File: src/rtl/cdiv_pkg.sv
// ============================================================================
// Module      : cdiv_pkg
// Description : Shared constants, types and helpers for the cdiv_seq complex
//               divider (sign-magnitude component and complex-word formats).
// Revision    : 1.0 - initial release
// ============================================================================
`default_nettype none

package cdiv_pkg;

  localparam int MAG_W    = 4;
  localparam int DIV_BITS = 2 * MAG_W + 1;
  localparam int W        = 2 * (MAG_W + 1);
  localparam int SW       = DIV_BITS + 2;

  typedef struct packed {
    logic             sign;
    logic [MAG_W-1:0] mag;
  } comp_t;

  typedef struct packed {
    comp_t re;
    comp_t im;
  } cword_t;

  typedef enum logic [2:0] {
    ST_IDLE   = 3'd0,
    ST_PREP   = 3'd1,
    ST_DIV_RE = 3'd2,
    ST_DIV_IM = 3'd3,
    ST_DONE   = 3'd4
  } state_t;

  // Negative zero collapses to 0 here because the magnitude drives the value.
  function automatic logic signed [SW-1:0] to_signed(comp_t c);
    logic signed [SW-1:0] m;
    m = $signed({{(SW-MAG_W){1'b0}}, c.mag});
    return c.sign ? -m : m;
  endfunction

  function automatic logic [DIV_BITS-1:0] abs_mag(logic signed [SW-1:0] v);
    logic signed [SW-1:0] t;
    t = v[SW-1] ? -v : v;
    return DIV_BITS'(t);
  endfunction

  function automatic comp_t make_comp(logic neg, logic [MAG_W-1:0] mag);
    comp_t r;
    r.sign = neg & (|mag);
    r.mag  = mag;
    return r;
  endfunction

endpackage

`default_nettype wire

File: src/rtl/cdiv_iter_div.sv
// ============================================================================
// Module      : cdiv_iter_div
// Description : Iterative restoring divider, one quotient bit per step (MSB
//               first). mag reports the result after the current step.
//               Macro CDIV_ROUND_EN: round half away from zero.
// Revision    : 1.0 - initial release
// ============================================================================
`default_nettype none

module cdiv_iter_div
  import cdiv_pkg::*;
(
  input  logic                clk,
  input  logic                rst_n,
  input  logic                load,
  input  logic                step,
  input  logic [DIV_BITS-1:0] num,
  input  logic [DIV_BITS-1:0] den,
  output logic [MAG_W-1:0]    mag
);

  logic [DIV_BITS-1:0] rem_q, rem_d;
  logic [DIV_BITS-1:0] quo_q, quo_d;
  logic [DIV_BITS:0]   shifted;
  logic                ge;
  logic [DIV_BITS-1:0] rem_nxt;
  logic [DIV_BITS-1:0] quo_nxt;

  always_comb begin
    shifted = {rem_q, quo_q[DIV_BITS-1]};
    ge      = shifted >= {1'b0, den};
    // When ge, shifted - den < den, so the low bits alone are exact.
    rem_nxt = ge ? (shifted[DIV_BITS-1:0] - den) : shifted[DIV_BITS-1:0];
    quo_nxt = {quo_q[DIV_BITS-2:0], ge};

    rem_d = rem_q;
    quo_d = quo_q;
    if (load) begin
      rem_d = '0;
      quo_d = num;
    end else if (step) begin
      rem_d = rem_nxt;
      quo_d = quo_nxt;
    end
  end

`ifdef CDIV_ROUND_EN
  logic round_up;
  always_comb begin
    round_up = {rem_nxt, 1'b0} >= {1'b0, den};
    mag      = quo_nxt[MAG_W-1:0] + {{(MAG_W-1){1'b0}}, round_up};
  end
`else
  always_comb begin
    mag = quo_nxt[MAG_W-1:0];
  end
`endif

  always_ff @(posedge clk or negedge rst_n) begin
    if (!rst_n) begin
      rem_q <= '0;
      quo_q <= '0;
    end else begin
      rem_q <= rem_d;
      quo_q <= quo_d;
    end
  end

endmodule

`default_nettype wire

File: src/rtl/cdiv_seq.sv
// ============================================================================
// Module      : cdiv_seq
// Description : Sequential sign-magnitude complex divider q = z1 / z2 with a
//               start/done handshake; one shared divider serves re then im.
//               Macro CDIV_ROUND_EN: round half away from zero.
// Revision    : 1.0 - initial release
// ============================================================================
`default_nettype none

module cdiv_seq
  import cdiv_pkg::*;
(
  input  logic         clk,
  input  logic         rst_n,
  input  logic         start,
  input  logic [W-1:0] dividend,
  input  logic [W-1:0] divisor,
  output logic         busy,
  output logic         done,
  output logic [W-1:0] quotient,
  output logic         div_by_zero
);

  localparam logic [3:0] CNT_LAST = 4'(DIV_BITS - 1);

  state_t              state_q, state_d;
  cword_t              z1_q, z1_d, z2_q, z2_d;
  logic [DIV_BITS-1:0] den_q, den_d;
  logic [DIV_BITS-1:0] im_mag_q, im_mag_d;
  logic                re_neg_q, re_neg_d, im_neg_q, im_neg_d;
  logic                dz_q, dz_d;
  comp_t               re_q, re_d;
  logic [3:0]          cnt_q, cnt_d;
  logic                busy_q, busy_d, done_q, done_d, dbz_q, dbz_d;
  cword_t              quotient_q, quotient_d;

  logic signed [SW-1:0] num_re, num_im;
  logic [DIV_BITS-1:0]  den_c;
  logic                 div_load, div_step;
  logic [DIV_BITS-1:0]  div_num;
  logic [MAG_W-1:0]     div_mag;

  cdiv_iter_div u_div (
    .clk   (clk),
    .rst_n (rst_n),
    .load  (div_load),
    .step  (div_step),
    .num   (div_num),
    .den   (den_q),
    .mag   (div_mag)
  );

  always_comb begin
    num_re = to_signed(z1_q.re) * to_signed(z2_q.re) + to_signed(z1_q.im) * to_signed(z2_q.im);
    num_im = to_signed(z1_q.im) * to_signed(z2_q.re) - to_signed(z1_q.re) * to_signed(z2_q.im);
    den_c  = DIV_BITS'(z2_q.re.mag) * DIV_BITS'(z2_q.re.mag)
           + DIV_BITS'(z2_q.im.mag) * DIV_BITS'(z2_q.im.mag);

    state_d    = state_q;
    z1_d       = z1_q;
    z2_d       = z2_q;
    den_d      = den_q;
    im_mag_d   = im_mag_q;
    re_neg_d   = re_neg_q;
    im_neg_d   = im_neg_q;
    dz_d       = dz_q;
    re_d       = re_q;
    cnt_d      = cnt_q;
    busy_d     = busy_q;
    done_d     = 1'b0;
    dbz_d      = dbz_q;
    quotient_d = quotient_q;
    div_load   = 1'b0;
    div_step   = 1'b0;
    div_num    = '0;

    case (state_q)
      ST_IDLE, ST_DONE: begin
        if (start) begin
          z1_d    = cword_t'(dividend);
          z2_d    = cword_t'(divisor);
          busy_d  = 1'b1;
          state_d = ST_PREP;
        end else begin
          state_d = ST_IDLE;
        end
      end
      ST_PREP: begin
        den_d    = den_c;
        dz_d     = (den_c == '0);
        re_neg_d = num_re[SW-1];
        im_neg_d = num_im[SW-1];
        im_mag_d = abs_mag(num_im);
        div_load = 1'b1;
        div_num  = abs_mag(num_re);
        cnt_d    = '0;
        state_d  = ST_DIV_RE;
      end
      ST_DIV_RE: begin
        // A zero divisor leaves after a single DIV_RE cycle.
        if (dz_q) begin
          quotient_d = '0;
          dbz_d      = 1'b1;
          done_d     = 1'b1;
          busy_d     = 1'b0;
          state_d    = ST_DONE;
        end else begin
          div_step = 1'b1;
          cnt_d    = cnt_q + 4'd1;
          if (cnt_q == CNT_LAST) begin
            re_d     = make_comp(re_neg_q, div_mag);
            div_load = 1'b1;
            div_num  = im_mag_q;
            cnt_d    = '0;
            state_d  = ST_DIV_IM;
          end
        end
      end
      ST_DIV_IM: begin
        div_step = 1'b1;
        cnt_d    = cnt_q + 4'd1;
        if (cnt_q == CNT_LAST) begin
          quotient_d = {re_q, make_comp(im_neg_q, div_mag)};
          dbz_d      = 1'b0;
          done_d     = 1'b1;
          busy_d     = 1'b0;
          state_d    = ST_DONE;
        end
      end
      default: begin
        busy_d  = 1'b0;
        state_d = ST_IDLE;
      end
    endcase
  end

  always_ff @(posedge clk or negedge rst_n) begin
    if (!rst_n) begin
      state_q    <= ST_IDLE;
      z1_q       <= '0;
      z2_q       <= '0;
      den_q      <= '0;
      im_mag_q   <= '0;
      re_neg_q   <= 1'b0;
      im_neg_q   <= 1'b0;
      dz_q       <= 1'b0;
      re_q       <= '0;
      cnt_q      <= '0;
      busy_q     <= 1'b0;
      done_q     <= 1'b0;
      dbz_q      <= 1'b0;
      quotient_q <= '0;
    end else begin
      state_q    <= state_d;
      z1_q       <= z1_d;
      z2_q       <= z2_d;
      den_q      <= den_d;
      im_mag_q   <= im_mag_d;
      re_neg_q   <= re_neg_d;
      im_neg_q   <= im_neg_d;
      dz_q       <= dz_d;
      re_q       <= re_d;
      cnt_q      <= cnt_d;
      busy_q     <= busy_d;
      done_q     <= done_d;
      dbz_q      <= dbz_d;
      quotient_q <= quotient_d;
    end
  end

  assign busy        = busy_q;
  assign done        = done_q;
  assign quotient    = quotient_q;
  assign div_by_zero = dbz_q;

endmodule

`default_nettype wire

File: config.mk
export PLATFORM = asap7
export DESIGN_NAME = cdiv_seq
export DESIGN_NICKNAME = d
export VERILOG_FILES = /design/src/rtl/cdiv_pkg.sv /design/src/rtl/cdiv_iter_div.sv /design/src/rtl/cdiv_seq.sv
export SDC_FILE = /design/constraint.sdc
export NUM_CORES = 1
export LEC_CHECK = 0
export BUFFER_PORTS_ARGS = -buffer_cell BUFx2_ASAP7_75t_R
export CAP_MARGIN = 40
export CORE_MARGIN = 3
export CORE_UTILIZATION = 55
export CORNER = WC
export DETAILED_ROUTE_END_ITERATION = 8
export PLACE_DENSITY = 0.81
export SLEW_MARGIN = 40
export SYNTH_ARGS = -nofsm -noshare
export SYNTH_HDL_FRONTEND = slang
export SYNTH_HIERARCHICAL = 1
export SYNTH_MINIMUM_KEEP_SIZE = 0
export SYNTH_SLANG_ARGS = --single-unit
File: constraint.sdc
# times in ps, capacitances in fF
create_clock -name clk -period 1410 [get_ports clk]
set_input_delay 141 -clock clk [delete_from_list [all_inputs] [get_ports clk]]
set_output_delay 141 -clock clk [all_outputs]
set_load 1 [all_outputs]
== Word level (Yosys, flattened, before mapping) ==
Index checks and enable logic that the tools add are counted.

* Register bits after elaboration: 84
* Logic and storage cells: 109
* Input bits: 23
* Output and inout bits: 13

* Bitwise operators: 4
* Equality and inequality tests: 10
* Muxes and demuxes: 38
* Add/subtract/negate cells: 11
* Magnitude comparators: 1
* Reductions and logical operators: 13
* Multipliers: 6

{| class="wikitable"
|+ Operators with widths
! kind !! count
|-
| two-way mux 9 bit || 9
|-
| multiplier 11 x 11 -> 11 bit || 4
|-
| two-way mux 11 bit || 4
|-
| negation 4 -> 11 bit || 4
|-
| two-way mux 10 bit || 2
|-
| one-hot mux 10 bit (2 select lines) || 1
|-
| negation 9 bit || 2
|-
| one-hot mux 9 bit (2 select lines) || 1
|-
| multiplier 4 x 4 -> 8 bit || 2
|-
| one-hot mux 3 bit (4 select lines) || 1
|-
| one-hot mux 4 bit (3 select lines) || 1
|-
| adder 11 bit || 1
|-
| subtractor 11 bit || 1
|-
| >= comparator 10 x 9 -> 1 bit || 1
|-
| adder 8 x 8 -> 9 bit || 1
|-
| zero test 9 bit || 1
|-
| two-way mux 1 bit || 9
|-
| two-way mux 3 bit || 3
|-
| subtractor 9 bit || 1
|-
| two-way mux 4 bit || 2
|-
| inequality test 2 bit, second input constant || 4
|-
| one-hot mux 1 bit (2 select lines) || 4
|-
| == test 3 x 2 -> 1 bit, second input constant || 2
|-
| AND reduction 2 bit || 3
|-
| 15 further kinds || 19
|}

== Depth between registers and ports, before layout ==
Gate-level depths: netlist of the first run.

* Depth in word-level cells: 8
* Gate-level depth with buffers: 33
* Mapped depth without buffers: 29

== Cells and area by module ==
The synthesis of the first run kept the hierarchy.

{| class="wikitable"
|+ Modules (own cells, without submodules)
! module !! area each (um^2) !! sequential area each (um^2) !! instances !! cells each
|-
| cdiv_seq || 159.330 || 25.019 || 1 || 1319
|-
| cdiv_iter_div || 21.170 || 6.823 || 1 || 158
|}

== Worst setup path after synthesis of the first run ==
OpenSTA, ideal clock, no wires.

* Path type: reg2reg
* From: register z2_q[6] (netlist bit)
* To: register im_mag_q[1]
* Data required time: 1375.2 ps
* Arrival: 1554.3 ps
* Stages on the path, launching flop included: 30
* Path slack: -179.0 ps
* Setup time: 34.8 ps
* Period minus slack after synthesis: 1589.0 ps
* Buffers on the path: 2
* Cell sequence: DFFASRHQNx1 BUFx3 AO21x1 XNOR2x2 BUFx2 AND2x2 XNOR2x2 XNOR2x2 FAx1 XOR2x2 XNOR2x2 FAx1 INVx1 FAx1 INVx1 FAx1 FAx1 FAx1 INVx1 FAx1 MAJx2 MAJx2 XNOR2x2 XNOR2x2 XNOR2x1 XNOR2x2 XNOR2x2 AO21x1 XOR2x2 AO21x1

* Word-level cells in the longest chain between the ends: 6

{| class="wikitable"
|+ RTL lines
! what !! RTL line !! RTL
|-
| from (decl) || cdiv_seq.sv:27 || <nowiki>cword_t z1_q, z1_d, z2_q, z2_d;</nowiki>
|-
| from (signal assigned) || cdiv_seq.sv:156 || <nowiki>z2_q <= z2_d;</nowiki>
|-
| negation 4 -> 11 bit || cdiv_pkg.sv:38 || <nowiki>return c.sign ? -m : m;</nowiki>
|-
| two-way mux 11 bit * || cdiv_pkg.sv:38 ||
|-
| multiplier 11 x 11 -> 11 bit * || cdiv_seq.sv:55 || <nowiki>num_im = to_signed(z1_q.im) * to_signed(z2_q.re) - to_signed(z1_q.re) * to_signed(z2_q.im);</nowiki>
|-
| subtractor 11 bit * || cdiv_seq.sv:55 ||
|-
| negation 9 bit || cdiv_pkg.sv:43 || <nowiki>t = v[SW-1] ? -v : v;</nowiki>
|-
| two-way mux 9 bit * || cdiv_pkg.sv:43 ||
|-
| to (signal assigned) || cdiv_seq.sv:158 || <nowiki>im_mag_q <= im_mag_d;</nowiki>
|-
| to (decl) || cdiv_seq.sv:29 || <nowiki>logic [DIV_BITS-1:0] im_mag_q, im_mag_d;</nowiki>
|}

Every way passes the cells marked *; elsewhere a longest branch is shown, timed or not.
A chain may end at the register's enable or synchronous reset.

== Final worst setup path of the first run ==
* From: register z2_q[1] (netlist bit)
* To: register im_mag_q[3]

Same word-level chain as after synthesis.

==> reports/metrics.yaml, run 1 <==
period_needed_ps: 1540
viasPerCell: 7.10
dp_hpwl_um: 3350
synthCells: 1477
worstHoldPathType: "in2async"
postCtsHoldBufs: 0
drc: 0
synthFlopType: "DFFASRHQNx1"
start_kind: "flip-flop"
cts_root_buf: "BUFx4"
fin_nets: 1930
status: "finished, violations left"
worst_path_max_delay_cell: "DFFASRHQNx1"
grt_max_degree: 53
initialDrtViolationCount: 363
synthArstFlopShare_pct: 100
fin_skew_ps: 9.15
grt_pass1_vias: 12900
wirelength_um: 4010
final_cell_count_no_fill: 1929
vias: 13700
final_util_pct: 64.5
die_h_um: 24.1
gp_congestion: 0.644
syn_to_final_growth_pct: 15.1
worst_slack_ps: -130
num_antenna_cells: 0
cts_max_path_buffers: 2
cts_buffers: 9
die_area_um2: 582
yosysUniqueCellTypes: 45
ys.warnings.count: 33
synthAdderAreaFrac_pct: 14.7
synth_area_um2: 181
grt_pass1_wl_um: 6440
clock_latency_ps: 101
htree_levels: 3
fp.coreArea_um2: 322
drv_cap: 0
ys_seq_area_share_pct: 17.6
setup_viol: 18
postPlaceCellArea_um2: 202
tightest_slew_ps: 172
initial_core_util_pct: 56.0
rsz0062_at_grt: "true"
gr-total-overflow: 0
ios: 36
critical_path.endpoint_type: "flip-flop"
fmax_ghz: 0.649
avgSynthCellArea_um2: 0.122
yosysTopAreaCell: "DFFASRHQNx1"
timing.final.crit_share_pct: 109
post-place-ws_ps: -139
track_usage_pct: 8.33
fp-row-count: 66
crit_fanout: 5
cpMostUsedCell: "FAx1"
tritoncts: "built"
dr.pass1.iters: 4
path_clk_slew_ps: 47
synthTopCellsByArea: "DFFASRHQNx1 18%, XNOR2x2 14%, FAx1 13%, AO21x1 5.8%, INVx1 5.2%"
critPathMaxStageDelay_ps: 124
wire_per_inst_um: 2.08
dp.cells: 1880
port_buffers: 35
path_class: "reg2reg"
synth-simple-area-share_pct: 22.7
ant_nets: 0
synth_comb_area_leader: "simple AND/OR/NAND/NOR gates"
synth-xor-area-share_pct: 18.8
synth-compound-area-share_pct: 16.2
crit_required_ps: 1480
worstPathArrival_ps: 1610
finalHoldViolations: 0
violations: "negative setup slack"
cts_sinks: 84
netlist.area_leader.share_pct: 17.6
maxSlewHeadroom_pct: 46.2
drive_above_1_share_pct: 43.3
final_area_um2: 208
slew_violations: 0
synth-seq-cells: 84
die_x_um: 24.1
==> cell usage after synthesis, types with 37 or more instances <==
master,count
AND3x1,60
DFFASRHQNx1,84
BUFx2,77
NOR2x1,83
AO21x1,120
AND2x2,96
FAx1,115
NAND2x1,81
XOR2x2,42
INVx1,213
OR3x1,53
OR2x2,37
XNOR2x2,154
==> cells in the final DEF, fill, tap and decap left out, types with 5 or more instances in the layout <==
| cell | n |
|---|---|
| NOR3x1 | 5 |
| XNOR2x1 | 16 |
| OA21x2 | 35 |
| AND4x1 | 16 |
| OAI22x1 | 10 |
| BUFx6f | 8 |
| AND2x4 | 5 |
| AND3x1 | 60 |
| NAND2x2 | 5 |
| OAI21x1 | 27 |
| DFFASRHQNx1 | 84 |
| BUFx4 | 10 |
| AO221x1 | 5 |
| OR2x2 | 37 |
| INVx1 | 211 |
| FAx1 | 115 |
| XNOR2x2 | 154 |
| AO22x1 | 9 |
| AO32x1 | 13 |
| TIEHIx1 | 84 |
| NAND2x1 | 78 |
| MAJx2 | 24 |
| AO21x1 | 120 |
| BUFx2 | 267 |
| AOI21x1 | 14 |
| OR4x1 | 7 |
| NOR2x1 | 83 |
| AND2x2 | 93 |
| XOR2x2 | 42 |
| OA211x2 | 28 |
| BUFx3 | 40 |
| OR3x1 | 53 |
==> layout make-up <==
cell class / instances / area (um2)
inverters: 213 / 9.35
flip-flops and latches: 84 / 31.8
clock inverters: 4 / 0.671
multi-input cells: 1078 / 131
tie cells: 84 / 3.67
fillers: 1534 / 115
repair buffers: 322 / 25.5
well taps: 132 / 3.85
clock buffers: 12 / 1.50
==> registers in the layout, indices dropped and copies added, names as in the netlist <==
signal and cells:
cnt_q 4, div_by_zero 1, z2_q 10, z1_q 10
den_q 9, done 1, dz_q 1, re_neg_q 1
re_q 5, u_div/quo_q 9, busy 1, im_mag_q 9
u_div/rem_q 9, quotient 10, state_q 3, im_neg_q 1
==> kinds of logic after synthesis <==
group           after synthesis
simple gates                454
buf+inv                     315
compound gates              273
xor+xnor                    210
fa+ha+maj                   139
flops                        84
other cells                   2
==> layer usage <==
metal,vias up,track usage [%],routed length [um],share of wire [%]
M5,2,2.14,148,3.7
M4,87,2.11,510,13
M1,4993,-,-,-
M7,-,0,0,0
M2,7571,17.3,1190,30
M6,0,0,3,0.075
M3,1036,18.5,2160,54
==> final timing paths <==
| path | start | to | slack (ps) | depth (start not counted) |
|---|---|---|---|---|
| setup / recovery | z2_q[1] | im_mag_q[3] | -130 | 28 |
| hold / removal | rst_n | u_div/rem_q[8] | 34 | 1 |
| setup reg to reg | z2_q[1] | im_mag_q[3] | -130 | 28 |
| hold reg to reg | quotient[7] | quotient[7] | 82 | 1 |
| max in group asynchronous | rst_n | z1_q[8] | 1202 | 3 |
| min in group clk | divisor[4] | z2_q[4] | 63 | 2 |
==> metrics by stage <==
step | setup TNS [ps] | hold WS [ps]
floorplan | -1386 | 78.3
global placement | -1645 | 81.6
detailed placement | -2003 | 82.1
CTS | -1744 | 60.4
global route | -2937 | 26.2
finish | -2015 | 34.3
==> worst max-delay path: cells and delay by family (launching register included) <==
kind	cells	cell delay, ps
AND/OR/NAND/NOR	5	227
buffers and inverters	3	103
AO/OA/AOI/OAI	3	121
flip-flops	1	124
adder cells (fa/ha/maj)	9	492
XOR/XNOR	8	438
==> repair_timing <==
| action | in CTS | in global routing |
|---|---|---|
| setup buffers | 27 | 1 |
| pin swaps | 31 | 5 |
| gates cloned | 3 | 0 |
| endpoints found under the hold margin | 0 | 0 |
| setup endpoints to repair | 18 | 18 |
| gates resized for setup | 11 | 0 |
Power of run 1 is left out: the tool's default activity adds up to more than one toggle a clock period on the data nets, which glitch-free logic cannot reach.
==> run 2, diff against run 1 <==
CTS_BUF_LIST = BUFx4_ASAP7_75t_R   (was not set)
==> reports/metrics.yaml, run 2 (same netlist as run 1, synthesis figures left out) <==
timing.final.crit_share_pct: 109  # +0.17 points
syn_to_final_growth_pct: 14.8
grt_pass1_vias: 12900  # -0.023%
setup_viol: 18  # unchanged
mostFrequentLayoutCell: "BUFx2"
grt_pass1_wl_um: 6440  # about the same
crit_required_ps: 1483  # +3 ps
cts_max_path_buffers: 2  # unchanged
r2r_cells: 28  # unchanged
worstPathArrival_ps: 1616  # +6 ps
vias: 13600  # -0.44%
cts_sinks: 84  # unchanged
gp_congestion: 0.644  # unchanged
path_clk_slew_ps: 45  # -2 ps
tritoncts: "built"
crit_fanout: 5  # unchanged
regToRegEndpoint: "u_div/quo_q[5]"
initial_core_util_pct: 56.0  # unchanged
fp-row-count: 66  # unchanged
critical_path.endpoint_type: "flip-flop"
final_util_pct: 64.3  # -0.19 points
fin_nets: 1928  # -0.10%
dr.pass1.iters: 4  # unchanged
status: "finished, violations left"
drc: 0  # unchanged
period_needed_ps: 1542  # +2.43 ps
cts_root_buf: "BUFx4"
initialDrtViolationCount: 381  # +5.0%
critPathMaxStageDelay_ps: 121  # -2 ps
reg2reg_from: "z2_q[5]"
path_class: "reg2reg"
grt_max_degree: 53  # unchanged
start_kind: "flip-flop"
endpoint: "u_div/quo_q[5]"
dp_hpwl_um: 3350  # unchanged
port_buffers: 35  # unchanged
dp.cells: 1880  # unchanged
worstHoldPathType: "in2async"
tightest_slew_ps: 170  # -2.61 ps
gr-total-overflow: 0  # unchanged
finalHoldViolations: 0  # unchanged
drv_cap: 0  # unchanged
ant_nets: 0  # unchanged
post-place-ws_ps: -139  # unchanged
num_antenna_cells: 0  # unchanged
rsz0062_at_grt: "true"
worst_slack_ps: -132  # -2.43 ps
viasPerCell: 7.07  # -0.33%
final_cell_count_no_fill: 1927  # -0.10%
maxSlewHeadroom_pct: 47.0  # +0.81 points
worst_path_max_delay_cell: "DFFASRHQNx1"
crit_path_start: "z2_q[5]"
clock_latency_ps: 101  # about the same
die_h_um: 24.1  # unchanged
violations: "negative setup slack"
cpMostUsedCell: "FAx1"
track_usage_pct: 8.32  # -0.015 points
slew_violations: 0  # unchanged
fp.coreArea_um2: 322  # unchanged
fin_skew_ps: 8.51  # -0.636 ps
timing.setup.tns_ps: -2039  # -24.2 ps
htree_levels: 3  # unchanged
layout_common_cells: "264 x BUFx2, 211 x INVx1, 154 x XNOR2x2, 120 x AO21x1, 115 x FAx1"
cts_buffers: 9  # unchanged
wire_per_inst_um: 2.08  # -0.15%
wirelength_um: 4000  # -0.25%
die_area_um2: 582  # unchanged
drive_above_1_share_pct: 43.2  # -0.063 points
fmax_ghz: 0.648  # -0.16%
rrSetupSlack_ps: -132  # -2 ps
ios: 36  # unchanged
die_x_um: 24.1  # unchanged
-- run 2: worst min-delay path by stage --
| stage | from | cells past startpoint | slack [ps] | endpoint |
|---|---|---|---|---|
| after detailed placement | quotient[5] | 1 | 82 | quotient[5] |
| after global placement | quotient[7] | 1 | 82 | quotient[7] |
| final | rst_n | 1 | 33 | u_div/rem_q[8] |
| after CTS | dividend[0] | 2 | 61 | z1_q[0] |
| after global routing | rst_n | 1 | 26 | u_div/rem_q[8] |
| after floorplan | re_q[4] | 1 | 78 | re_q[4] |
-- run 2: per-stage QoR --
step                hold slack, ps  instance area (um2)
finish                        33.2                  207
global route                  26.2                  207
CTS                           60.5                  207
detailed placement            82.1                  202
global placement              81.6                  202
floorplan                     78.3                  185
-- run 2: layout make-up --
class                           instances  area [um2]
Multi-Input combinational cell       1078         131
Timing Repair Buffer                  320        25.3
Sequential cell                        84        31.8
Clock inverter                          7       0.846
Clock buffer                            9       0.919
Tap cell                              132        3.85
Inverter                              213        9.35
Fill cell                            1542         115
Tie cell                               84        3.67
-- run 2: timing repair --
item	4_1_cts	5_1_grt
setup buffers	25	1
hold endpoints to repair	0	0
gates cloned	3	0
gates resized for setup	11	0
hold buffers	0	0
pin swaps	29	5
endpoints found under the setup margin	18	18
-- run 2: per-layer routing --
metal	vias to the layer above	GRT usage (%)	wire [um]
M2	7554	17.5	1200
M6	0	0	3
M5	2	1.96	134
M1	4988	-	-
M3	999	18.5	2160
M4	86	1.98	512
M7	-	0	0
-- run 2: worst max-delay path, delay by kind of cell (launching register included) --
family	cells	cell delay (ps)
flops	1	121
compound gates	4	147
buf+inv	8	271
simple gates	3	127
xor+xnor	4	205
fa+ha+maj	9	639
Power of run 2 is left out for the same reason.
==> run 3, diff against run 2 <==
CTS_BUF_LIST = BUFx8_ASAP7_75t_R   (was BUFx4_ASAP7_75t_R)
==> reports/metrics.yaml, run 3 (same netlist as run 1, synthesis figures left out) <==
status: "finished, violations left"
violations: "negative setup slack"
crit_fanout: 5  # unchanged
worstHoldPathType: "in2async"
gr-total-overflow: 0  # unchanged
ios: 36  # unchanged
fp-row-count: 66  # unchanged
grt_max_degree: 53  # unchanged
cts_max_path_buffers: 2  # unchanged
finalHoldViolations: 0  # unchanged
fp.coreArea_um2: 322  # unchanged
maxSlewHeadroom_pct: 48.1  # +1.1 points
die_x_um: 24.1  # unchanged
die_h_um: 24.1  # unchanged
timing.final.crit_share_pct: 109  # about the same
grt_pass1_wl_um: 6520  # +1.2%
crit_required_ps: 1461  # -23 ps
htree_levels: 3  # unchanged
worst_path_max_delay_cell: "DFFASRHQNx1"
syn_to_final_growth_pct: 16.0
setup_viol: 18  # unchanged
initial_core_util_pct: 56.0  # unchanged
viasPerCell: 7.17  # +1.4%
cp_top_family: "adder cells"
fmax_ghz: 0.649  # about the same
grt_pass1_vias: 13000  # +0.86%
tritoncts: "built"
start_kind: "flip-flop"
rsz0062_at_grt: "true"
tightest_slew_ps: 166  # -3.50 ps
port_buffers: 35  # unchanged
path_class: "reg2reg"
critPathMaxStageDelay_ps: 120  # about the same
cts_root_buf: "BUFx8"
wire_per_inst_um: 2.10  # +1.3%
drive_above_1_share_pct: 43.8  # +0.60 points
layout_common_cells: "268 x BUFx2, 210 x INVx1, 154 x XNOR2x2, 120 x AO21x1, 115 x FAx1"
path_clk_slew_ps: 29  # -15 ps
drv_cap: 0  # unchanged
cts_buffers: 9  # unchanged
initialDrtViolationCount: 355  # -6.8%
nFillCells: 1497  # -2.9%
cpMostUsedCell: "FAx1"
timing.setup.tns_ps: -1978  # +61.2 ps
worst_slack_ps: -131  # +1.36 ps
num_antenna_cells: 0  # unchanged
track_usage_pct: 8.44  # +0.12 points
ant_nets: 0  # unchanged
postCtsHoldBufs: 0  # unchanged
wirelength_um: 4080  # +2.0%
vias: 13900  # +2.0%
die_area_um2: 582  # unchanged
drc: 0  # unchanged
fin_nets: 1940  # +0.62%
period_needed_ps: 1541  # -1.36 ps
gp_congestion: 0.644  # unchanged
cp_num_buf_inv: 3  # -5
cts_sinks: 84  # unchanged
fin_skew_ps: 6.11  # -2.40 ps
dr.pass1.iters: 4  # unchanged
slew_violations: 0  # unchanged
mostFrequentLayoutCell: "BUFx2"
dp_hpwl_um: 3350  # unchanged
worstPathArrival_ps: 1592  # -24 ps
clock_latency_ps: 82  # -20 ps
critical_path.endpoint_type: "flip-flop"
## run 3: cell types whose count changed in the layout (fill, tap and decap cells not counted)
cell / previous run / this run
BUFx6f: 8 / 12
AND2x2: 94 / 93
BUFx3: 41 / 44
BUFx2: 264 / 268
INVx1: 211 / 210
BUFx8: 0 / 10
NAND2x1: 78 / 75
BUFx4f: 1 / 2
BUFx4: 10 / 1
AND2x4: 4 / 5
NAND2x2: 5 / 8
## run 3: per-stage QoR
step	area (um2)	utilization [%]	hold slack (ps)	cells	setup WS, ps
floorplan	185	-	78.3	1559	-155
global placement	202	62.5	81.6	1878	-116
detailed placement	202	62.7	82.1	1880	-139
CTS	208	64.6	82.0	1930	-120
global route	209	65.0	54.2	1939	-182
finish	209	65.0	59.3	1939	-131
## run 3: worst paths after layout
path / slack, ps / start / cells past startpoint / endpoint
setup / recovery: -131 / z2_q[4] / 28 / im_mag_q[3]
hold / removal: 59 / rst_n / 1 / u_div/rem_q[8]
max in group asynchronous: 1183 / rst_n / 3 / z1_q[8]
hold reg to reg: 82 / quotient[5] / 1 / quotient[5]
min in group clk: 82 / quotient[5] / 1 / quotient[5]
setup reg to reg: -131 / z2_q[4] / 28 / im_mag_q[3]
## run 3: timing repair
action                                 in CTS  in global routing
endpoints found under the hold margin       0                  0
setup endpoints to repair                  18                 18
gates resized for setup                    23                  1
setup buffers                              31                  7
pin swaps                                  38                 10
cloned                                      3                  0
## run 3: metal layers
| layer | up-vias | global-route usage [%] | routed length (um) |
|---|---|---|---|
| M7 | - | 0 | 0 |
| M6 | 0 | 0 | 0 |
| M5 | 0 | 2.56 | 179 |
| M4 | 113 | 2.08 | 513 |
| M3 | 1105 | 18.5 | 2180 |
| M2 | 7674 | 17.4 | 1210 |
| M1 | 5012 | - | - |
## run 3: worst reg2reg max path, delay by kind of cell (launching register included)
| kind | cells | stage delay, ps |
|---|---|---|
| AO/OA/AOI/OAI | 3 | 122 |
| XOR/XNOR | 8 | 439 |
| adder cells (fa/ha/maj) | 9 | 493 |
| buffers and inverters | 3 | 104 |
| flip-flops | 1 | 120 |
| AND/OR/NAND/NOR | 5 | 232 |
## run 3: final cells by class
type,count,area (um2),area share [%]
Sequential cell,84,31.8,15.2
Timing Repair Buffer,332,26.6,12.7
Clock inverter,6,0.787,0.376
Inverter,213,9.36,4.47
Clock buffer,10,1.75,0.835
Multi-Input combinational cell,1078,132,62.8
Tap cell,132,3.85,1.84
Tie cell,84,3.67,1.75
Power of run 3 is left out for the same reason.
